File: src/rtl/host_cmd_dec.sv
// Host command/parameter decoder: synchronizes the 8080-style host write port and
// turns command and parameter bytes into single-cycle register write strobes.
module host_cmd_dec #(
    parameter int          SYNC_STAGES = 2,
    parameter int          NPARAM      = 8,
    parameter logic [7:0]  CMD_SYSSET  = 8'h40
) (
    input  logic       clk,
    input  logic       rst_x,
    input  logic       hst_cs_x,
    input  logic       hst_wr_x,
    input  logic       hst_a0,
    input  logic [7:0] hst_d,
    output logic       reg_0x00_ce,
    output logic       reg_0x01_ce,
    output logic       reg_0x02_ce,
    output logic       reg_0x03_ce,
    output logic       reg_0x04_ce,
    output logic       reg_0x05_ce,
    output logic       reg_0x06_ce,
    output logic       reg_0x07_ce,
    output logic       reg_wrreq,
    output logic [7:0] reg_wdata,
    output logic [7:0] cmd_code,
    output logic       cmd_valid
);

    localparam logic [2:0] LAST_IDX = 3'(NPARAM - 1);

    typedef enum logic [0:0] {
        ST_IDLE  = 1'b0,
        ST_PARAM = 1'b1
    } state_t;

    logic [SYNC_STAGES-1:0] cs_sync_r;
    logic [SYNC_STAGES-1:0] wr_sync_r;
    logic [SYNC_STAGES-1:0] a0_sync_r;
    logic [7:0]             d_sync_r [SYNC_STAGES];

    logic       cs_prev_r;
    logic       wr_prev_r;
    logic       a0_prev_r;
    logic [7:0] d_prev_r;

    logic       event_s;
    logic       cmd_ev_s;
    logic       par_ev_s;

    state_t     state_r;
    state_t     state_nxt_s;
    logic [2:0] idx_r;
    logic [2:0] idx_nxt_s;

    logic [7:0] ce_nxt_s;
    logic       wrreq_nxt_s;
    logic [7:0] wdata_nxt_s;
    logic [7:0] cmd_code_nxt_s;
    logic       cmd_valid_nxt_s;

    logic [7:0] ce_r;
    logic       wrreq_r;
    logic [7:0] wdata_r;
    logic [7:0] cmd_code_r;
    logic       cmd_valid_r;

    // Synchronizer chains; all bits share the same depth so data stays aligned with strobes
    always_ff @(posedge clk or negedge rst_x) begin
        if (!rst_x) begin
            cs_sync_r <= {SYNC_STAGES{1'b1}};
            wr_sync_r <= {SYNC_STAGES{1'b1}};
            a0_sync_r <= {SYNC_STAGES{1'b0}};
            for (int i = 0; i < SYNC_STAGES; i++) begin
                d_sync_r[i] <= 8'h00;
            end
        end else begin
            cs_sync_r   <= {cs_sync_r[SYNC_STAGES-2:0], hst_cs_x};
            wr_sync_r   <= {wr_sync_r[SYNC_STAGES-2:0], hst_wr_x};
            a0_sync_r   <= {a0_sync_r[SYNC_STAGES-2:0], hst_a0};
            d_sync_r[0] <= hst_d;
            for (int i = 1; i < SYNC_STAGES; i++) begin
                d_sync_r[i] <= d_sync_r[i-1];
            end
        end
    end

    // One-cycle history of the synchronized host bus for WR# rising-edge detection
    always_ff @(posedge clk or negedge rst_x) begin
        if (!rst_x) begin
            cs_prev_r <= 1'b1;
            wr_prev_r <= 1'b1;
            a0_prev_r <= 1'b0;
            d_prev_r  <= 8'h00;
        end else begin
            cs_prev_r <= cs_sync_r[SYNC_STAGES-1];
            wr_prev_r <= wr_sync_r[SYNC_STAGES-1];
            a0_prev_r <= a0_sync_r[SYNC_STAGES-1];
            d_prev_r  <= d_sync_r[SYNC_STAGES-1];
        end
    end

    // The event qualifies with chip select as it was while WR# was still low
    assign event_s  = wr_sync_r[SYNC_STAGES-1] & ~wr_prev_r & ~cs_prev_r;
    assign cmd_ev_s = event_s & a0_prev_r;
    assign par_ev_s = event_s & ~a0_prev_r;

    // State register
    always_ff @(posedge clk or negedge rst_x) begin
        if (!rst_x) begin
            state_r <= ST_IDLE;
            idx_r   <= 3'd0;
        end else begin
            state_r <= state_nxt_s;
            idx_r   <= idx_nxt_s;
        end
    end

    // Next-state logic; a command in any state restarts or aborts the parameter sequence
    always_comb begin
        state_nxt_s = state_r;
        idx_nxt_s   = idx_r;
        if (cmd_ev_s) begin
            idx_nxt_s = 3'd0;
            if (d_prev_r == CMD_SYSSET) begin
                state_nxt_s = ST_PARAM;
            end else begin
                state_nxt_s = ST_IDLE;
            end
        end else if (par_ev_s) begin
            case (state_r)
                ST_PARAM: begin
                    if (idx_r == LAST_IDX) begin
                        state_nxt_s = ST_IDLE;
                        idx_nxt_s   = 3'd0;
                    end else begin
                        idx_nxt_s = idx_r + 3'd1;
                    end
                end
                default: begin
                    state_nxt_s = state_r;
                    idx_nxt_s   = idx_r;
                end
            endcase
        end else begin
            state_nxt_s = state_r;
            idx_nxt_s   = idx_r;
        end
    end

    // Output decode; values are registered below so they appear one clock after the event
    always_comb begin
        ce_nxt_s        = 8'h00;
        wrreq_nxt_s     = 1'b0;
        wdata_nxt_s     = wdata_r;
        cmd_code_nxt_s  = cmd_code_r;
        cmd_valid_nxt_s = 1'b0;
        if (cmd_ev_s) begin
            cmd_code_nxt_s  = d_prev_r;
            cmd_valid_nxt_s = 1'b1;
        end else if (par_ev_s) begin
            case (state_r)
                ST_PARAM: begin
                    ce_nxt_s    = 8'h01 << idx_r;
                    wrreq_nxt_s = 1'b1;
                    wdata_nxt_s = d_prev_r;
                end
                default: begin
                    ce_nxt_s    = 8'h00;
                    wrreq_nxt_s = 1'b0;
                end
            endcase
        end else begin
            ce_nxt_s    = 8'h00;
            wrreq_nxt_s = 1'b0;
        end
    end

    // Output registers
    always_ff @(posedge clk or negedge rst_x) begin
        if (!rst_x) begin
            ce_r        <= 8'h00;
            wrreq_r     <= 1'b0;
            wdata_r     <= 8'h00;
            cmd_code_r  <= 8'h00;
            cmd_valid_r <= 1'b0;
        end else begin
            ce_r        <= ce_nxt_s;
            wrreq_r     <= wrreq_nxt_s;
            wdata_r     <= wdata_nxt_s;
            cmd_code_r  <= cmd_code_nxt_s;
            cmd_valid_r <= cmd_valid_nxt_s;
        end
    end

    assign reg_0x00_ce = ce_r[0];
    assign reg_0x01_ce = ce_r[1];
    assign reg_0x02_ce = ce_r[2];
    assign reg_0x03_ce = ce_r[3];
    assign reg_0x04_ce = ce_r[4];
    assign reg_0x05_ce = ce_r[5];
    assign reg_0x06_ce = ce_r[6];
    assign reg_0x07_ce = ce_r[7];
    assign reg_wrreq   = wrreq_r;
    assign reg_wdata   = wdata_r;
    assign cmd_code    = cmd_code_r;
    assign cmd_valid   = cmd_valid_r;

endmodule

File: config.mk
export PLATFORM = asap7
export DESIGN_NAME = host_cmd_dec
export DESIGN_NICKNAME = d
export VERILOG_FILES = /design/src/rtl/host_cmd_dec.sv
export SDC_FILE = /design/constraint.sdc
export NUM_CORES = 1
export LEC_CHECK = 0
export BUFFER_PORTS_ARGS = -buffer_cell BUFx2_ASAP7_75t_R
export CAP_MARGIN = 20
export CORE_MARGIN = 3
export CORE_UTILIZATION = 51
export CORNER = BC
export CTS_CLUSTER_DIAMETER = 10
export DETAILED_ROUTE_END_ITERATION = 12
export PLACE_DENSITY = 0.77
export SYNTH_ARGS = -nofsm -noshare
export SYNTH_HDL_FRONTEND = slang
export SYNTH_SLANG_ARGS = --single-unit
File: constraint.sdc
# times in ps, capacitances in fF
create_clock -name clk -period 180 [get_ports clk]
set_clock_uncertainty 20 [all_clocks]
set_input_delay 36 -clock clk [delete_from_list [all_inputs] [get_ports clk]]
set_output_delay 36 -clock clk [all_outputs]
set_load 5 [all_outputs]
==> results of run 1 <==
-- worst max-delay path by stage --
stage	slack [ps]	endpoint	startpoint	cells after the start
5_1_grt	-10	idx_r[2]	a0_prev_r	5
6_report	-6	idx_r[2]	a0_prev_r	5
3_5_place_dp	-1	idx_r[2]	wr_prev_r	5
3_3_place_gp	0.5	idx_r[2]	wr_prev_r	5
4_1_cts	-5	idx_r[2]	a0_prev_r	5
2_1_floorplan	-10	idx_r[2]	a0_prev_r	5
-- layer usage --
layer / vias up / global-route usage, % / wire length [um]
M1: 787 / - / -
M2: 1050 / 7.05 / 196
M3: 92 / 6.58 / 247
M4: 22 / 2.71 / 69
M5: 0 / 1.50 / 26
M6: 0 / 0 / 0
M7: - / 0 / 0
-- area by class of cell --
cell class	count	area share, %
clock buffers	14	3.22
inverters	59	6.04
repair inverters	1	0.131
flip-flops and latches	63	53.8
repair buffers	82	14.0
well taps	56	3.68
tie cells	63	6.21
multi-input cells	60	12.9
-- through the flow --
step	setup TNS (ps)	instance area, um2	cells	setup slack, ps	utilization, %
after floorplan	-66.6	35.2	247	-9.69	-
after global placement	0	40.1	345	0.539	66.8
after detailed placement	-1.21	40.1	345	-1.21	66.8
after CTS	-11.4	44.3	397	-5.21	73.8
after global routing	-77.5	44.4	398	-10.2	74.0
final	-12.3	44.4	398	-5.62	74.0
-- what timing repair did --
action | 4_1_cts | 5_1_grt
pin swaps | 1 | 1
hold endpoints to repair | 35 | 0
gates cloned | 0 | 1
hold buffers | 37 | 0
endpoints found under the setup margin | 20 | 16
setup buffers | 1 | 0
gates resized for setup | 1 | 3
-- worst max-delay path: stages, from the launching register on --
cell and delay (ps):
DFFASRHQNx1 48, INVx2 7, OR5x1 42, INVx3 11, AND4x2 28, OR2x6 16
-- registers in the layout, indices dropped and copies added, names as in the netlist --
register and cells:
ce_r 8, cmd_code 8, idx_r 3, cs_prev_r 1
wr_sync_r 2, cs_sync_r 2, reg_wdata 8, d_prev_r 8
state_r 1, reg_wrreq 1, wr_prev_r 1, a0_sync_r 2
cmd_valid 1, a0_prev_r 1, d_sync_r 16
-- cells in the mapped netlist --
| cell type | instances | area [um2] |
|---|---|---|
| INVx3 | 1 | 0.0729 |
| AND3x1 | 7 | 0.612 |
| INVx2 | 4 | 0.233 |
| OA211x2 | 1 | 0.117 |
| AND4x2 | 1 | 0.117 |
| BUFx2 | 1 | 0.0729 |
| AND4x1 | 1 | 0.102 |
| OR2x6 | 1 | 0.175 |
| AND2x2 | 1 | 0.0875 |
| OR5x1 | 1 | 0.117 |
| INVx1 | 54 | 2.36 |
| BUFx3 | 1 | 0.0875 |
| NAND2x1 | 17 | 1.49 |
| NOR2x1 | 2 | 0.175 |
| AO32x1 | 1 | 0.117 |
| TIEHIx1 | 1 | 0.0437 |
| OR3x1 | 4 | 0.350 |
| AO21x1 | 5 | 0.437 |
| OA21x2 | 16 | 1.63 |
| OR4x1 | 2 | 0.204 |
| DFFASRHQNx1 | 63 | 23.9 |
-- power by group through the flow --
stage	Sequential, mW	Combinational (mW)	Clock (mW)
finish	0.424	0.136	0.340
global route	0.426	0.145	0.359
CTS	0.425	0.136	0.342
detailed placement	0.436	0.118	0
global placement	0.435	0.117	0
floorplan	0.435	0.0743	0
-- logic make-up after synthesis --
| kind of cell | synth area share, % |
|---|---|
| DFF | 73.5 |
| buffers and inverters | 8.71 |
| and+or+nand+nor | 10.5 |
| AOI/OAI and AO/OA | 7.09 |
| other | 0.135 |
==> summary.txt, run 1 <==
shortest period the worst path allows: 186 ps
largest net degree at the start of global routing: 29
Die Wd: 14.0 um
Slew HR: 82.5%
drt pass-1 iters: 4
crit-path max FO: 3
fillcell total: 296
unrepaired setup endpoints after global routing: yes
PD cells: 20300 mW/mm2
fmax: 5390 MHz
Max VDD drop: 0.00469 V
H-tree lvl count: 3
worst skew pair latency: 43 ps
CTS Root Cell: BUFx2
hold-critical path depth: 4
first-pass GRT wire length: 890 um
Netlist Area Pre-Place: 32.5 um2
fin crit share: 103%
synthesized instance count: 185
initial drt markers: 97
Internal: 0.639 mW
placement row count: 28
Sequential Area: 23.9 um2
routed length per instance: 1.36 um
drt drc: 0
Die ar.: 195 um2
routed wire length: 540 um
vias in the first global route: 1963
Cell variety after synth: 21
sequential share of the synthesized area: 73.5%
IO buf count: 38
Worst R2R End: idx_r[2]
Synth Area per Inst: 0.176 um2
Finish-stage setup viols: 11
CP Launch Type: flip-flop
WHS Endpoint: d_sync_r[9]
Hold Crit Class: input port to flip-flop
antenna cells: 0
WP data required: 189 ps
Logic pwr share: 15.1%
Remaining Overflow, GRT: 0
commonest non-fill, non-tap cell in the layout: BUFx2
worst-margin pin slew: 56.1 ps
Placer Congestion: 0.531
share of layout cells above drive strength 1: 35.7%
Synth Register Bits: 63
Initial Utilization: 54.1%
commonest non-fill, non-tap cells in the layout: 83 x BUFx2, 63 x DFFASRHQNx1, 63 x TIEHIx1
die outline height: 14.0 um
area of the core: 60.0 um2
post-detail-place hpwl: 389 um
Sw Pwr: 0.261 mW
failing checks: setup timing
CTS max path bufs: 2
fin nets: 352
Slew Viols, Final: 0
Crit path arrival time: 195 ps
Sequential Power Share: 47.1%
Critical Path End Type: flip-flop
synth warn: 1
DR vias/cell: 4.90
Leakage: 18.7 nW
kind of critical path: flip-flop to flip-flop
hold path startpoint: hst_d[1]
outcome: complete, but fails checks
via count: 1951
Sw Share: 29.0%
endpoints failing hold: 0
area delta synth->final: 36.7%
Max Cap Viol: 0
Clk pin slew, worst setup/hold paths: 21 ps
Final Power: 0.900 mW
IO Pins: 39
Detail Route Antenna Nets: 0
Worst R2R Start: a0_prev_r
worst reg-to-reg setup slack: -6 ps
Worst R2R Path Depth: 5
all-layer global routing usage: 3.61%
Clk network pwr share: 37.8%
PnR worst setup slack: -5.62 ps
clk sink count: 63
clock tree from TritonCTS: built
TritonCTS buffer count: 9
area taken by multi-input logic gates: 5.73 um2
Fin Hold WS: 5.17 ps
No activity file was read; power rests on OpenSTA's default activity.
==> run 2: changes to the inputs <==
- CORE_ASPECT_RATIO: default -> 0.6
- CORE_UTILIZATION: 51 -> 60
- PLACE_DENSITY: 0.77 -> 0.85
- clock period: 180 -> 236 ps (I/O delays scaled with it)
==> run 2 against run 1 <==
  * The flow now finishes without violations
  * Routed wire length is 20% higher
  * Combinational power shrank 25%
  * Critical path type unchanged
  * Highest routed layer unchanged
  * Hold slack better by 4.3 ps
  * Die area fell by 7.2%
  * Largest power group unchanged
==> summary.txt, run 2 (synthesis results as in run 1) <==
Critical Path End Type: flip-flop
commonest non-fill, non-tap cells in the layout: 82 x BUFx2, 63 x DFFASRHQNx1, 63 x TIEHIx1
final design utilization: 85.7%
most flop-heavy register: d_sync_r
placed inst area: 39.4 um2
first-pass GRT wire length: 949 um
clock tree from TritonCTS: built
commonest non-fill, non-tap cell in the layout: BUFx2
Finished Layout Cells: 378
fmax: 5090 MHz
outcome: completed
crit-path max FO: 17
drt drc: 0
Placed Cells: 327
initial drt markers: 40
Hold Crit Class: flip-flop to flip-flop
Detail Route Antenna Nets: 0
crit-path max cell delay: 54 ps
drt pass-1 iters: 2
CP cell instances: INVx2, OR5x1, INVx3, BUFx3, OA21x2
hold-critical path depth: 1
kind of critical path: flip-flop to flip-flop
placement row count: 20
Max Cap Viol: 0
# hold bufs at CTS: 23
final setup TNS: 0 ps
crit path max-delay cell type: DFFASRHQNx1
worst skew pair latency: 46 ps
shortest period the worst path allows: 197 ps
all-layer global routing usage: 4.24%
WP data required: 248 ps
Placer Congestion: 0.550
via count: 2093
endpoints failing hold: 0
PD cells: 16900 mW/mm2
CTS max path bufs: 2
Die ar.: 181 um2
Clk pin slew, worst setup/hold paths: 26 ps
Slew HR: 75.2%
routed wire length: 649 um
CTS resizes: 0
Worst R2R Path Depth: 5
buffer and inverter count on the worst path: 3
delay-heaviest family, CP: flip-flops
Die Wd: 15.5 um
IO buf count: 38
antenna cells: 0
max FFs per register: 16
Crit. path cell count: 5
Finish-stage setup viols: 0
clk sink count: 63
Remaining Overflow, GRT: 0
largest net degree at the start of global routing: 31
die outline height: 11.7 um
Place WS: 45.8 ps
vias in the first global route: 1936
TritonCTS buffer count: 9
area of the core: 51.0 um2
Slew Viols, Final: 0
IO Pins: 39
H-tree lvl count: 3
Crit path arrival time: 208 ps
final instance area: 43.7 um2
routed length per instance: 1.72 um
# Post-CTS Setup Buffers: 0
CP Launch Type: flip-flop
CTS Root Cell: BUFx2
unrepaired setup endpoints after global routing: no
fin nets: 346
worst-margin pin slew: 79.3 ps
area delta synth->final: 34.6%
post-detail-place hpwl: 435 um
Leakage: 18.5 nW
fin crit share: 83.3%
Initial Utilization: 63.7%
PnR worst setup slack: 39.4 ps
Max VDD drop: 0.00858 V
DR vias/cell: 5.54
share of layout cells above drive strength 1: 34.9%
run 2: cell types whose count changed in the layout (fill, tap and decap cells not counted), sizes merged:
cell / before / now
INV: 60 / 62
BUF: 96 / 90
run 2: final timing paths:
check,startpoint,end,slack [ps]
min,d_sync_r[9],d_sync_r[1],9
max,a0_prev_r,reg_wdata[3],39
max in group asynchronous,rst_x,d_sync_r[4],129
max reg2reg,a0_prev_r,reg_wdata[3],39
min reg2reg,d_sync_r[9],d_sync_r[1],9
min in group asynchronous,rst_x,d_prev_r[2],12
run 2: power by group:
part / total (mW) / leakage (nW) / internal, mW / switching (mW)
Combinational: 0.102 / 10.0 / 0.0403 / 0.0617
Sequential: 0.325 / 7.10 / 0.313 / 0.0111
Clock: 0.310 / 1.41 / 0.162 / 0.148
Total: 0.737 / 18.5 / 0.516 / 0.221
run 2: per-stage QoR:
step,power (mW),hold WS [ps]
global placement,0.420,10.9
global route,0.756,9.94
finish,0.737,9.45
detailed placement,0.422,11.1
CTS,0.729,0.278
floorplan,0.388,1.41
run 2: layer usage:
metal	vias up	wire (um)	share of wire, %	global-route usage (%)
M3	157	324	50	8.56
M6	0	0	0	0
M2	1129	199	31	7.54
M5	0	26	4.0	1.43
M1	777	-	-	-
M7	-	0	0	0
M4	30	98	15	3.28
run 2: area by class of cell:
class                   instances  area [um2]
flip-flops and latches         63        23.9
fillers                       196        7.32
multi-input cells              60        5.73
repair buffers                 77        5.73
tie cells                      63        2.76
inverters                      59        2.67
clock buffers                  13        1.53
well taps                      40        1.17
clock inverters                 3       0.248
